==> config.mk <==
export PLATFORM = ihp-sg13g2
export DESIGN_NAME = instr_word_encoder_flat
export DESIGN_NICKNAME = d
export VERILOG_FILES = /design/src/rtl/instr_word_encoder_if.sv /design/src/rtl/instr_word_encoder.sv /design/src/flat_wrapper.sv
export SDC_FILE = /design/constraint.sdc
export NUM_CORES = 1
export LEC_CHECK = 0
export ABC_AREA = 1
export BUFFER_PORTS_ARGS = -buffer_cell sg13g2_buf_2
export CORE_MARGIN = 20
export CORE_UTILIZATION = 45
export CTS_CLUSTER_DIAMETER = 50
export DETAILED_ROUTE_END_ITERATION = 8
export PLACE_DENSITY_LB_ADDON = 0.3
export SLEW_MARGIN = 20
export SYNTH_ARGS = -nofsm -noshare
export SYNTH_HDL_FRONTEND = slang
export SYNTH_SLANG_ARGS = --single-unit
export TNS_END_PERCENT = 100
==> constraint.sdc <==
create_clock -name clk -period 1.55 [get_ports clk]
set_input_delay 0.155 -clock clk [delete_from_list [all_inputs] [get_ports clk]]
set_output_delay 0.155 -clock clk [all_outputs]
set_load 0.01 [all_outputs]
==> src/rtl/instr_word_encoder_if.sv <==
// Descriptor-in / encoded-word-out bus for instr_word_encoder.
// The master side is the program sequencer; the slave side is the encoder.
interface instr_word_encoder_if #(
   parameter int CNT_W = 3
);
   logic              in_valid;
   logic              in_ready;
   logic [2:0]        in_kind;
   logic [2:0]        in_funct3;
   logic              in_f7b5;
   logic [4:0]        in_rd;
   logic [4:0]        in_rs1;
   logic [4:0]        in_rs2;
   logic [31:0]       in_imm;
   logic              out_valid;
   logic              out_ready;
   logic [31:0]       out_instr;
   logic              out_err;
   logic [CNT_W-1:0]  level;

   modport master (
      output in_valid, in_kind, in_funct3, in_f7b5, in_rd, in_rs1, in_rs2, in_imm,
      output out_ready,
      input  in_ready, out_valid, out_instr, out_err, level
   );

   modport slave (
      input  in_valid, in_kind, in_funct3, in_f7b5, in_rd, in_rs1, in_rs2, in_imm,
      input  out_ready,
      output in_ready, out_valid, out_instr, out_err, level
   );
endinterface

==> src/rtl/instr_word_encoder.sv <==
// RV32I descriptor encoder (LOAD/STORE/RTYPE/ITYPE/BRANCH) feeding a small valid/ready FIFO.
// Optional macro ENC_RANGE_CHECK_EN turns out-of-range immediates into flagged NOPs.
module instr_word_encoder #(
   parameter int DEPTH = 4,
   parameter int CNT_W = 3
) (
   input logic                 clk,
   input logic                 rst_n,
   instr_word_encoder_if.slave bus
);
   localparam int          PTR_W     = $clog2(DEPTH);
   localparam logic [31:0] NOP       = 32'h0000_0013;
   localparam logic [6:0]  OP_LOAD   = 7'b0000011;
   localparam logic [6:0]  OP_STORE  = 7'b0100011;
   localparam logic [6:0]  OP_RTYPE  = 7'b0110011;
   localparam logic [6:0]  OP_ITYPE  = 7'b0010011;
   localparam logic [6:0]  OP_BRANCH = 7'b1100011;

   logic [31:0]      mem_instr [DEPTH];
   logic             mem_err   [DEPTH];
   logic [PTR_W-1:0] wr_ptr;
   logic [PTR_W-1:0] rd_ptr;
   logic [CNT_W-1:0] count;

   logic             push;
   logic             pop;
   logic [31:0]      enc_word;
   logic             enc_err;
   logic [31:0]      imm;
   logic [2:0]       f3;
   logic             is_shift;
   logic             f7_eff;

   assign imm      = bus.in_imm;
   assign f3       = bus.in_funct3;
   assign is_shift = (f3 == 3'b001) || (f3 == 3'b101);
   assign f7_eff   = ((f3 == 3'b000) || (f3 == 3'b101)) ? bus.in_f7b5 : 1'b0;

`ifdef ENC_RANGE_CHECK_EN
   logic sext12_ok;
   logic sext13_ok;
   logic range_bad;

   assign sext12_ok = (&imm[31:11]) | ~(|imm[31:11]);
   assign sext13_ok = ((&imm[31:12]) | ~(|imm[31:12])) & ~imm[0];

   always_comb begin
      range_bad = 1'b0;
      case (bus.in_kind)
         3'd0, 3'd1: range_bad = ~sext12_ok;
         3'd3:       range_bad = is_shift ? (|imm[31:5]) : ~sext12_ok;
         3'd4:       range_bad = ~sext13_ok;
         default:    range_bad = 1'b0;
      endcase
   end
`else
   logic unused_imm_hi;
   assign unused_imm_hi = ^imm[31:13];
`endif

   always_comb begin
      enc_word = NOP;
      enc_err  = 1'b0;
      case (bus.in_kind)
         3'd0: enc_word = {imm[11:0], bus.in_rs1, f3, bus.in_rd, OP_LOAD};
         3'd1: enc_word = {imm[11:5], bus.in_rs2, bus.in_rs1, f3, imm[4:0], OP_STORE};
         3'd2: enc_word = {1'b0, f7_eff, 5'b00000, bus.in_rs2, bus.in_rs1, f3, bus.in_rd,
                           OP_RTYPE};
         3'd3: begin
            if (is_shift)
               enc_word = {1'b0, bus.in_f7b5, 5'b00000, imm[4:0], bus.in_rs1, f3, bus.in_rd,
                           OP_ITYPE};
            else
               enc_word = {imm[11:0], bus.in_rs1, f3, bus.in_rd, OP_ITYPE};
         end
         3'd4: begin
            if ((f3 == 3'b000) || (f3 == 3'b001) || (f3 == 3'b100))
               enc_word = {imm[12], imm[10:5], bus.in_rs2, bus.in_rs1, f3, imm[4:1], imm[11],
                           OP_BRANCH};
            else
               enc_err = 1'b1;
         end
         default: enc_err = 1'b1;
      endcase
`ifdef ENC_RANGE_CHECK_EN
      if (range_bad)
         enc_err = 1'b1;
`endif
      // Flagged entries always carry a harmless NOP so the decoder never sees a partial word.
      if (enc_err)
         enc_word = NOP;
   end

   assign bus.in_ready  = (count != CNT_W'(DEPTH));
   assign bus.out_valid = (count != '0);
   assign bus.level     = count;
   assign bus.out_instr = bus.out_valid ? mem_instr[rd_ptr] : 32'h0;
   assign bus.out_err   = bus.out_valid ? mem_err[rd_ptr] : 1'b0;

   assign push = bus.in_valid & bus.in_ready;
   assign pop  = bus.out_valid & bus.out_ready;

   always_ff @(posedge clk) begin
      if (!rst_n) begin
         wr_ptr <= '0;
         rd_ptr <= '0;
         count  <= '0;
      end else begin
         if (push) begin
            mem_instr[wr_ptr] <= enc_word;
            mem_err[wr_ptr]   <= enc_err;
            wr_ptr            <= wr_ptr + PTR_W'(1);
         end
         if (pop)
            rd_ptr <= rd_ptr + PTR_W'(1);
         case ({push, pop})
            2'b10:   count <= count + CNT_W'(1);
            2'b01:   count <= count - CNT_W'(1);
            default: count <= count;
         endcase
      end
   end
endmodule

==> src/flat_wrapper.sv <==
// flat-port wrapper written by rule: the top's interface ports become plain ports
module instr_word_encoder_flat 
#(
   parameter int DEPTH = 4,
   parameter int CNT_W = 3
)
  (clk, rst_n, bus_in_valid, bus_in_kind, bus_in_funct3, bus_in_f7b5, bus_in_rd, bus_in_rs1, bus_in_rs2, bus_in_imm, bus_out_ready, bus_in_ready, bus_out_valid, bus_out_instr, bus_out_err, bus_level);
  instr_word_encoder_if #(.CNT_W(CNT_W)) bus_i ();
  input logic clk;
  input logic rst_n;
  input wire logic [$bits(bus_i.in_valid)-1:0] bus_in_valid;
  input wire logic [$bits(bus_i.in_kind)-1:0] bus_in_kind;
  input wire logic [$bits(bus_i.in_funct3)-1:0] bus_in_funct3;
  input wire logic [$bits(bus_i.in_f7b5)-1:0] bus_in_f7b5;
  input wire logic [$bits(bus_i.in_rd)-1:0] bus_in_rd;
  input wire logic [$bits(bus_i.in_rs1)-1:0] bus_in_rs1;
  input wire logic [$bits(bus_i.in_rs2)-1:0] bus_in_rs2;
  input wire logic [$bits(bus_i.in_imm)-1:0] bus_in_imm;
  input wire logic [$bits(bus_i.out_ready)-1:0] bus_out_ready;
  output wire logic [$bits(bus_i.in_ready)-1:0] bus_in_ready;
  output wire logic [$bits(bus_i.out_valid)-1:0] bus_out_valid;
  output wire logic [$bits(bus_i.out_instr)-1:0] bus_out_instr;
  output wire logic [$bits(bus_i.out_err)-1:0] bus_out_err;
  output wire logic [$bits(bus_i.level)-1:0] bus_level;
  assign bus_i.in_valid = bus_in_valid;
  assign bus_i.in_kind = bus_in_kind;
  assign bus_i.in_funct3 = bus_in_funct3;
  assign bus_i.in_f7b5 = bus_in_f7b5;
  assign bus_i.in_rd = bus_in_rd;
  assign bus_i.in_rs1 = bus_in_rs1;
  assign bus_i.in_rs2 = bus_in_rs2;
  assign bus_i.in_imm = bus_in_imm;
  assign bus_i.out_ready = bus_out_ready;
  assign bus_in_ready = bus_i.in_ready;
  assign bus_out_valid = bus_i.out_valid;
  assign bus_out_instr = bus_i.out_instr;
  assign bus_out_err = bus_i.out_err;
  assign bus_level = bus_i.level;
  instr_word_encoder #(.DEPTH(DEPTH), .CNT_W(CNT_W)) u_core (.clk(clk), .rst_n(rst_n), .bus(bus_i));
endmodule
# [After elaboration in Yosys (flattened, before gate mapping)]
# Memory sizes are Yosys's and may differ from the RTL's. A register that Yosys moved wholly into a read port is not among the register bits.
# Index checks and enable logic that the tools add are counted.
[totals] input_bits=58 register_bits=7 mem_count=2 out_inout_bits=38 elab_cells=47 ramBits=132
[memory_table] memory="u_core.mem_instr" words=4 width=32 rd=1 rd_ports_with_merged_regs=1 write_ports=1 line_no="instr_word_encoder.sv:19" text="logic [31:0] mem_instr [DEPTH];"
[memory_table] memory="u_core.mem_err" words=4 width=1 rd=1 rd_ports_with_merged_regs=1 write_ports=1 line_no="instr_word_encoder.sv:20" text="logic mem_err [DEPTH];"
[classes] eq_ne=10 n_reduce_logical=9 n_addsub=4 n_mux=17 bitwise_logic=2
[ops] op="$pmux 32 s5" n=1
[ops] op="$mux 32" n=4
[ops] op="$eq 3x3->1 const B" n=3
[ops] op="$mux 2" n=4
[ops] op="$eq 3x1->1 const B" n=2
[ops] op="$eq 3x2->1 const B" n=2
[ops] op="$logic_not 3->1" n=2
[ops] op="$mux 1" n=6
[ops] op="$pmux 3 s2" n=1
[ops] op="$add 2x1->2 const B" n=2
[ops] op="$logic_or 1x1->1" n=4
[ops] op="$reduce_or 4->1" n=1
[ops] op="$add 3x1->3 const B" n=1
[ops] op="$ne 3x3->1 const B" n=1
[ops] op="$reduce_bool 3->1" n=1
[ops] op="$sub 3x1->3 const B" n=1
[ops] op="$and 1x1->1" n=2
[ops] op="$eq 2x1->1 const B" n=1
[ops] op="$eq 2x2->1 const B" n=1
[ops] op="$pmux 1 s2" n=1
[ops] op="$reduce_bool 2->1" n=1

# [Depth between registers and ports, before layout]
# Gate-level depths: netlist (run 1).
[depth] depth_word=6 ltp_mapped=11 mapped_depth_nobuf=10

# [Least setup slack after synthesis (run 1)]
# OpenSTA, ideal clock, no wires.
[synth_timing] path_kind="register to register" from="register u_core.count[0] (netlist: u_core.bus.level[0])" to="memory u_core.mem_err[3]" t_arrival_ns=0.878 setup_ns=0.132 t_required_ns=1.418 stages_incl_launch_ff=9 setup_slack_ns=0.541 period_less_slack_ns=1.009 path_cell_list="dfrbpq_1 > nor2_2 > nand2_1 > nand2_1 > nor3_1 > nand2_1 > buf_4 > buf_4 > o21ai_1"
[synth_between] elab_chain_len=5
[synth_rtl] element="start, declared" line_no="instr_word_encoder.sv:23" text="logic [CNT_W-1:0] count;"
[synth_rtl] element="start signal, assigned" line_no="instr_word_encoder.sv:117" text="2'b10: count <= count + CNT_W'(1);"
[synth_rtl] element="start signal, assigned" line_no="instr_word_encoder.sv:118" text="2'b01: count <= count - CNT_W'(1);"
[synth_rtl] element="start signal, assigned" line_no="instr_word_encoder.sv:119" text="default: count <= count;"
[synth_rtl] element="$ne 3x3->1" line_no="instr_word_encoder.sv:94" text="assign bus.in_ready = (count != CNT_W'(DEPTH));"
[synth_rtl] element="via bus_in_ready" line_no="flat_wrapper.sv:20" text="output wire logic [$bits(bus_i.in_ready)-1:0] bus_in_ready;"
[synth_rtl] element="$and 1x1->1" line_no="instr_word_encoder.sv:100" text="assign push = bus.in_valid & bus.in_ready;"
[synth_rtl] element="$mux 1" line_no="instr_word_encoder.sv:109" text="if (push) begin"
[synth_rtl] element="$mux 1" line_no="instr_word_encoder.sv:104" text="if (!rst_n) begin"
[synth_rtl] element="$mux 1 (not written as such)" line_no="instr_word_encoder.sv:111" text="mem_err[wr_ptr] <= enc_err;"
[synth_rtl] element="end, declared" line_no="instr_word_encoder.sv:20"
# The timed path passes the listed nets, and every way through them passes these cells.

# [Worst setup path after layout (run 1)]
[layout_timing] from="register u_core.count[1] (netlist: u_core.bus.level[1])" to="memory u_core.mem_instr[1][6]"
[layout_between] elab_chain_len=5
[layout_rtl] element="$ne 3x3->1" line_no="instr_word_encoder.sv:94"
[layout_rtl] element="$and 1x1->1" line_no="instr_word_encoder.sv:100"
[layout_rtl] element="$mux 1" line_no="instr_word_encoder.sv:109"
[layout_rtl] element="$mux 1" line_no="instr_word_encoder.sv:104"
[layout_rtl] element="$mux 1 (not written as such)" line_no="instr_word_encoder.sv:110" text="mem_instr[wr_ptr] <= enc_word;"
[layout_rtl] element="end, declared" line_no="instr_word_encoder.sv:19"
# No other way between the ends.

==> run metrics, run 1 <==
outcome=finished with violations; failing checks=fanout limit; Nets=around 1100; Ports=96; power density cells=roughly 800 nW/um2; CP endpoint kind=flop; Worst Path Required=between 1.5 and 2 ns; clock buffer count from CTS=49; total wire length=between 20 and 25 mm; detailed-route via count=around 5500; most frequent cells in the layout=nand2_1, tiehi, dfrbpq_1, a21oi_1, buf_2; final hold viol count=0; # diodes=0; overall global routing resource usage=under 10%; Initial Utilization=between 40% and 50%; Fill cells=around 1400; DR WL/cell=21.7 um; vias in the first global route=5621; commonest non-fill, non-tap cell in the layout=nand2_1; Die Y=slightly above 200 um; fin area=about 15000 um2; Critical Path AT=1.66 ns; Metal2 wire length=between 10 and 15 mm; FMAX=between 700 and 800 MHz; post-layout min period=~1.4 ns; clk slew on worst S/H paths=roughly 0.02 ns; layout cell share with drive strength beyond 1=between 10% and 20%; Final setup viols=0; Area Overhead vs Synth=27.9%; Netlist Area Pre-Place=about 12000 um2; ANT nets after route=0; syn_area_per_cell=15.1 um2; DPL Wire Length=17.6 mm; Clock Tree Root=buf_8; Leak=around 750 nW; drt first pass iters=4; std cell rows=42; Rel. slew slack=87.0%; drt drc=0; Least-Margin Pin Slew=0.325 ns; FF-to-FF path depth=9; initial DRC count=~170; well tap count=0; YS warnings=1; CTS tree=done; Setup WS post-layout=about 0.13 ns; RSZ-0062 raised after global routing=yes; dpl cells=between 1000 and 1500; Unique masters post-synth=29; Vias/cell=between 5 and 6; CTS Sinks=125; final period utilization=just over 90%; HP Class=in2reg; pre-CTS WS=slightly below 0.2 ns; total negative slack=0 ns; Max-Cap Viols=0; WS Path Type=reg2reg; Synth Flop Type=dfrbpq_1; max-fanout violation count=1; PortBufs=between 70 and 80; Peak VDD IR=roughly 8000 uV; fin. max-slew vios=0; Horiz. Die Dim=a little over 200 um; first-pass GRT wire length=36.3 mm; worst hold slack=0.0784 ns; die area=approximately 40000 um2; Power Total=roughly 12 mW; H-tree Lvls=5; Seq/Total Area, Yosys=between 50% and 60%; initial antenna violation count=0; final core utilization=59.1%; Finished Layout Cells=1070; DR WL Metal4=392 um; CP startpoint kind=flop; Mapped Cells=between 700 and 800; Metal3 wire length=~11 mm; Clock Latency Late Sink=about 0.37 ns; clock buffer depth=3; Worst Skew=~0.004 ns; hold path cells=5; core area=around 26000 um2; total gr overflow=0; placed inst area=13400 um2; #FFs+latches synth=around 130; Final GP Congestion=about 0.52; worst-path maximum fanout=6; largest net degree at the start of global routing=17
[flip-flops by register name, indices dropped and copies added (netlist names), named ones only]
signal and cells:
u_core.mem_err 4, u_core.mem_instr 112, u_core.bus.level 3, u_core.rd_ptr 2, u_core.wr_ptr 2
[metal layers]
metal | GRT usage (%) | up-vias | share of wire (%)
Metal4 | 0 | 0 | 1.7
Metal5 | 0 | - | 0
Metal3 | 12.3 | 62 | 45
Metal2 | 19.1 | 2402 | 53
Metal1 | - | 3067 | -
[kinds of logic (layout without fill, tap and decap cells)]
family	Yosys count	in the layout	share of synthesized area, %
simple gates	358	358	24.5
compound gates	178	178	13.7
flops	125	125	51.6
buf+inv	111	272	8.49
mux	10	10	1.53
other cells	2	127	0.122
[final timing paths]
check                                   startpoint                               end  slack, ns
setup / recovery  u_core.bus.level[1]$_SDFFE_PN0P_  u_core.mem_instr[1][6]$_DFFE_PP_       0.13
hold / removal                        bus_in_valid     u_core.wr_ptr[0]$_SDFFE_PN0P_       0.08
setup reg to reg  u_core.bus.level[1]$_SDFFE_PN0P_  u_core.mem_instr[1][6]$_DFFE_PP_       0.13
hold reg to reg        u_core.mem_err[1]$_DFFE_PP_       u_core.mem_err[1]$_DFFE_PP_       0.29
[Yosys cell counts, types with 2 or more instances]
cell type / n / area share (%)
nand2_1: 173 / 11
dfrbpq_1: 125 / 52
a21oi_1: 117 / 8.9
o21ai_1: 59 / 4.5
nor2_1: 58 / 3.5
inv_1: 55 / 2.5
nand2b_1: 48 / 3.7
nand2_2: 30 / 2.8
nand3_1: 28 / 2.1
buf_1: 24 / 1.5
buf_8: 11 / 2.2
buf_2: 10 / 0.76
mux2_1: 10 / 1.5
nor3_1: 9 / 0.69
buf_4: 7 / 0.86
nor2b_1: 3 / 0.23
a21oi_2: 2 / 0.24
nand4_1: 2 / 0.18
nor2_2: 2 / 0.18
nor3_2: 2 / 0.28
[worst max-delay path, stage by stage (launching register included)]
cell	delay (ns)
dfrbpq_1	0.21
nor2_2	0.07
buf_1	0.08
a21oi_2	0.11
nand2_2	0.11
nor3_2	0.21
buf_1	0.18
buf_1	0.17
nand2_1	0.09
o21ai_1	0.06
[area by class of cell]
type | instances | area [um2] | share of cell area [%]
clock buffer | 49 | 1500 | 9.91
clock inverter | 3 | 16.3 | 0.108
inverter | 58 | 343 | 2.26
multi-input combinational | 546 | 4720 | 31.1
sequential | 125 | 6130 | 40.4
tie | 127 | 922 | 6.07
timing repair buffer | 162 | 1540 | 10.2
[what timing repair did]
action | 4_1_cts | 5_1_grt
endpoints found under the hold margin | 42 | 0
hold buffers | 11 | 0
pin swaps | 0 | 2
gates cloned | 0 | 0
setup endpoints to repair | 27 | 27
gates resized for setup | 6 | 10
setup buffers | 0 | 6
[where the power goes]
group	internal, mW	switching [mW]	total (mW)
combinational	0.871	1.04	1.91
sequential	5.65	0.284	5.93
clock	3.06	1.21	4.27
Power figures use the tool's default switching activity.
==> run 2, diff against run 1 <==
--- a/config.mk
+++ b/config.mk
@@ -12,6 +12,7 @@
 export CTS_CLUSTER_DIAMETER = 50
 export DETAILED_ROUTE_END_ITERATION = 8
 export PLACE_DENSITY_LB_ADDON = 0.3
+export REMOVE_ABC_BUFFERS = 1
 export SLEW_MARGIN = 20
 export SYNTH_ARGS = -nofsm -noshare
 export SYNTH_HDL_FRONTEND = slang
==> run 2 against run 1 <==
Compared with the run above:
- clock skew is 0.00067 ns lower
- global-route usage barely moved
- critical path type is now reg2out
- hold slack got worse by 0.0039 ns
- setup slack gained 0.010 ns
- highest routed layer unchanged
- the run still ends with fanout limit unresolved
- critical path depth shrank 2
- sequential cell count is the same
==> run metrics, run 2 (synthesized netlist as in run 1, its figures left out) <==
worst hold slack=0.0745 ns (-0.00390 ns); initial antenna violation count=0 (unchanged); Initial Utilization=46.2% (unchanged); worst-path cell chain=inv_2, buf_8, buf_1, a21oi_1, o21ai_1, a21oi_1, buf_2; initial DRC count=193 (+14%); Metal3 wire length=9.80 mm (-7.1%); RSZ-0062 raised after global routing=no; Vias/cell=5.16 (-0.21%); outcome=finished with violations; total gr overflow=0 (unchanged); Metal2 wire length=12.8 mm (+4.2%); dpl cells=1002 (+0.10%); CP bufs+invs=4 (+1); Peak VDD IR=10700 uV (+38%); Rel. slew slack=83.2% (-3.8 points); overall global routing resource usage=7.67% (about the same); clk slew on worst S/H paths=0.02 ns (about the same); std cell rows=42 (unchanged); ANT nets after route=0 (unchanged); Clock Tree Root=buf_8; fin. max-slew vios=0 (unchanged); max FFs per register=112 (unchanged); largest net degree at the start of global routing=17 (unchanged); Worst Path Required=1.39 ns (-0.39 ns); die area=40900 um2 (unchanged); well tap count=0 (unchanged); CP startpoint kind=flop; final period utilization=91.2% (-0.65 points); final hold viol count=0 (unchanged); hold path cells=5 (unchanged); Critical Path AT=1.26 ns (-0.40 ns); RR Endpoint=u_core.mem_instr[1][18]$_DFFE_PP_; CP top delay family=buffers and inverters; WS Path Type=reg2out; PortBufs=74 (unchanged); slowest CP cell=dfrbpq_1; FF-to-FF setup slack=0.21 ns (+0.08 ns); first-pass GRT wire length=36.2 mm (-0.14%); # diodes=0 (unchanged); worst-path maximum fanout=8 (+2); drt drc=0 (unchanged); Leak=756 nW (+0.85%); slowest stage delay, CP=0.20 ns (about the same); Power Total=12.1 mW (-0.27%); core area=25700 um2 (unchanged); FMAX=707 MHz (+0.72%); Reg-to-Reg Start=u_core.bus.level[1]$_SDFFE_PN0P_; commonest non-fill, non-tap cell in the layout=nand2_1; Final GP Congestion=0.493 (-6.0%); post-layout min period=1.41 ns (-0.0101 ns); Reg with most FFs=u_core.mem_instr; HP Class=in2reg; clock buffer depth=3 (unchanged); detailed-route via count=5499 (-0.58%); Area Overhead vs Synth=27.6%; Horiz. Die Dim=202 um (unchanged); failing checks=fanout limit; CTS tree=done; DR WL Metal4=655 um (+67%); vias in the first global route=5611 (-0.18%); most frequent cell on the critical path=a21oi_1; FF-to-FF path depth=9 (unchanged); Least-Margin Pin Slew=0.421 ns (+0.0952 ns); Clock Latency Late Sink=0.37 ns (about the same); clock buffer count from CTS=49 (unchanged); Die Y=202 um (unchanged); Worst Skew=0.00339 ns (-0.000667 ns); Max-Cap Viols=0 (unchanged); CTS Sinks=125 (unchanged); H-tree Lvls=5 (unchanged); Finished Layout Cells=1066 (-0.37%); power density cells=798 nW/um2 (about the same); layout cell share with drive strength beyond 1=18.2% (+0.72 points); hold_sp=bus_in_valid; DPL Wire Length=17.6 mm (about the same); Nets=1123 (-0.35%); Ports=96 (unchanged); CP endpoint kind=output pin; DR WL/cell=21.8 um (+0.52%); max-fanout violation count=1 (unchanged); Final setup viols=0 (unchanged); total wire length=23.3 mm (+0.14%); drt first pass iters=4 (unchanged); most frequent cells in the layout=nand2_1, tiehi, dfrbpq_1, a21oi_1, buf_2; Hold EP=u_core.wr_ptr[0]$_SDFFE_PN0P_
-- run 2: where the power goes --
| part | switching (mW) | internal (mW) |
|---|---|---|
| combinational | 1.04 | 0.838 |
| clock | 1.20 | 3.06 |
| sequential | 0.289 | 5.65 |
-- run 2: what timing repair did --
| action | in CTS | in global routing |
|---|---|---|
| setup buffers | 0 | 1 |
| hold buffers | 11 | 0 |
| endpoints found under the hold margin | 42 | 0 |
| endpoints found under the setup margin | 27 | 27 |
| pin swaps | 0 | 0 |
| gates resized for setup | 7 | 15 |
-- run 2: worst min-delay path: stages --
cell and delay, ns:
buf_2 0.06, inv_1 0.04, a21oi_2 0.05, nor2_1 0.06, nor3_1 0.04
-- run 2: how the worst max path moves through the flow --
stage | from | end | cells after the start
detailed placement | u_core.bus.level[0]$_SDFFE_PN0P_ | bus_out_instr[9] | 6
global placement | u_core.bus.level[0]$_SDFFE_PN0P_ | bus_out_instr[9] | 6
finish | flop | bus_out_instr[19] | 7
global route | flop | bus_out_instr[19] | 7
CTS | flop | bus_out_instr[27] | 7
floorplan | u_core.bus.level[0]$_SDFFE_PN0P_ | u_core.mem_instr[3][7]$_DFFE_PP_ | 5
-- run 2: cell type report --
class	instances	area [um2]
Fill cell	1395	10600
Sequential cell	125	6130
Multi-Input combinational cell	546	4730
Clock buffer	49	1500
Timing Repair Buffer	158	1490
Tie cell	127	922
Inverter	58	343
Clock inverter	3	16.3
-- run 2: metrics by stage --
stage               utilization, %  setup WS, ns  TNS, ns  cell area [um2]
floorplan                        -        -0.440   -28.86            12100
global placement              52.0         0.223        0            13400
detailed placement            52.0         0.197        0            13400
CTS                           58.7       0.00955        0            15100
global route                  58.9       0.00403        0            15100
finish                        58.9         0.136        0            15100
-- run 2: metal layers --
metal / up-vias / part of all wire [%] / track usage, %
Metal1: 3056 / - / -
Metal2: 2342 / 55 / 19.5
Metal5: - / 0 / 0
Metal4: 0 / 2.8 / 0
Metal3: 101 / 42 / 12.0
==> run 3, diff against run 2 <==
==> constraint.sdc (replaced) <==
create_clock -name clk -period 1.6 [get_ports clk]
set_input_delay 0.16 -clock clk [delete_from_list [all_inputs] [get_ports clk]]
set_output_delay 0.16 -clock clk [all_outputs]
set_load 0.01 [all_outputs]
==> run 3 against run 2 <==
Compared with the run above:
- the flow still finishes with violations (fanout limit)
- critical path type unchanged
- setup slack lost 0.0073 ns
- first-iteration DRC count grew 26%
- sequential cell count is the same
- clock skew is essentially flat
- critical endpoint is now bus_out_instr[16]
- combinational power shrank 5%
- global-route usage is essentially flat
- largest cell class unchanged
==> run metrics, run 3 (synthesized netlist as in run 1, its figures left out) <==
power density cells=774 nW/um2 (-3.0%); H-tree Lvls=5 (unchanged); final period utilization=between 90% and 100%; largest net degree at the start of global routing=17 (unchanged); final hold viol count=0 (unchanged); DR WL/cell=21.8 um (about the same); pre-CTS WS=0.232 ns (+0.0350 ns); total gr overflow=0 (unchanged); Reg-to-Reg Start=u_core.bus.level[0]$_SDFFE_PN0P_; CP startpoint kind=flop; total wire length=23.3 mm (+0.31%); WS Path Type=reg2out; Worst Path Required=1.44 ns (+0.05 ns); Rel. slew slack=81.9% (-1.3 points); clock buffer count from CTS=49 (unchanged); Die Y=202 um (unchanged); drt drc=0 (unchanged); well tap count=0 (unchanged); crit path capture=bus_out_instr[16]; HP Class=in2reg; Reg with most FFs=u_core.mem_instr; CP endpoint kind=output pin; post-layout min period=between 1 and 1.5 ns; failing checks=fanout limit; Setup WS post-layout=0.129 ns (-0.00729 ns); Final GP Congestion=0.499 (+1.2%); DR WL Metal4=677 um (+3.4%); worst hold slack=0.0894 ns (+0.0149 ns); Least-Margin Pin Slew=0.454 ns (+0.0332 ns); clk slew on worst S/H paths=0.02 ns (about the same); detailed-route via count=5544 (+0.82%); Metal3 wire length=9.76 mm (-0.39%); vias in the first global route=5610 (-0.018%); Fill cells=1402 (+0.50%); initial antenna violation count=0 (unchanged); Clock Tree Root=buf_8; ANT nets after route=0 (unchanged); CTS Sinks=125 (unchanged); RSZ-0062 raised after global routing=no; std cell rows=42 (unchanged); Max-Cap Viols=0 (unchanged); core area=25700 um2 (unchanged); Peak VDD IR=15400 uV (+43%); first-pass GRT wire length=36.7 mm (+1.2%); Area Overhead vs Synth=27.2%; overall global routing resource usage=7.71% (+0.042 points); layout cell share with drive strength beyond 1=17.6% (-0.63 points); clock buffer depth=3 (unchanged); final core utilization=58.7% (-0.18 points); die area=40900 um2 (unchanged); fin. max-slew vios=0 (unchanged); FF-to-FF path depth=9 (unchanged); Nets=1127 (+0.36%); Initial Utilization=46.2% (unchanged); max-fanout violation count=1 (unchanged); Clock Latency Late Sink=0.37 ns (about the same); Critical Path AT=1.31 ns (+0.05 ns); Vias/cell=5.18 (+0.44%); max FFs per register=112 (unchanged); fin area=15100 um2 (-0.30%); Worst Skew=0.00361 ns (+0.000221 ns); initial DRC count=243 (+26%); placed inst area=13300 um2 (about the same); most frequent cells in the layout=nand2_1, tiehi, dfrbpq_1, a21oi_1, buf_2; commonest non-fill, non-tap cell in the layout=nand2_1; RR Endpoint=u_core.mem_instr[1][16]$_DFFE_PP_; setup repair bufs after CTS=0 (unchanged); Metal2 wire length=12.9 mm (+0.68%); outcome=finished with violations; Ports=96 (unchanged); drt first pass iters=5 (+1); FF-to-FF setup slack=0.24 ns (+0.03 ns); # diodes=0 (unchanged); Horiz. Die Dim=202 um (unchanged); PortBufs=74 (unchanged); DPL Wire Length=17.7 mm (+0.64%); CTS tree=done; worst-path maximum fanout=7 (-1); Power Total=11.7 mW (-3.3%); FMAX=between 600 and 700 MHz; Leak=756 nW (about the same); Final setup viols=0 (unchanged)
==> run 3: cell types whose count changed in the layout (fill, tap and decap cells not counted) <==
cell,before,now
buf_1,47,56
buf_2,92,94
buf_4,6,1
inv_2,2,3
a21oi_1,115,117
inv_1,56,55
a21oi_2,4,2
buf_8,35,33
==> run 3: area by class of cell <==
type | count | area, um2 | share of cell area [%]
clock buffers | 49 | 1500 | 9.97
flip-flops and latches | 125 | 6130 | 40.6
multi-input cells | 546 | 4720 | 31.3
repair buffers | 162 | 1450 | 9.63
clock inverters | 3 | 16.3 | 0.108
inverters | 58 | 345 | 2.29
tie cells | 127 | 922 | 6.11
==> run 3: power by group <==
part / internal [mW] / switching (mW)
combinational: 0.790 / 0.996
clock: 2.96 / 1.18
sequential: 5.47 / 0.274
==> run 3: worst min-delay path by stage <==
stage / startpoint / to / slack (ns) / depth (start not counted)
after floorplan: rst_n / u_core.bus.level[2]$_SDFFE_PN0P_ / 0.25 / 2
after CTS: bus_in_rd[3] / u_core.mem_instr[3][10]$_DFFE_PP_ / 0.06 / 5
final: bus_in_valid / u_core.wr_ptr[0]$_SDFFE_PN0P_ / 0.09 / 5
after global placement: u_core.mem_err[1]$_DFFE_PP_ / u_core.mem_err[1]$_DFFE_PP_ / 0.28 / 2
after global routing: bus_in_rd[3] / u_core.mem_instr[3][10]$_DFFE_PP_ / 0.07 / 5
after detailed placement: u_core.mem_instr[1][10]$_DFFE_PP_ / u_core.mem_instr[1][10]$_DFFE_PP_ / 0.28 / 2
==> run 3: critical path, cell delays in order (launching register included) <==
cell and delay, ns:
dfrbpq_2 0.23, inv_2 0.10, buf_2 0.14, buf_2 0.13, a21oi_1 0.09, o21ai_1 0.06
a21oi_1 0.09, buf_2 0.10
==> run 3: through the flow <==
step,std cells,setup TNS [ns]
6_report,1070,0
5_1_grt,1070,0
4_1_cts,1070,0
3_5_place_dp,1007,0
3_3_place_gp,1007,0
2_1_floorplan,856,-24.20
==> run 3: timing repair <==
| item | 4_1_cts | 5_1_grt |
|---|---|---|
| hold endpoints to repair | 41 | 0 |
| hold buffers | 11 | 0 |
| endpoints found under the setup margin | 27 | 28 |
| resized for setup | 6 | 11 |
==> run 3: metal layers <==
metal / GRT usage [%] / part of all wire (%)
Metal5: 0 / 0
Metal2: 19.8 / 55
Metal4: 0.172 / 2.9
Metal3: 11.8 / 42
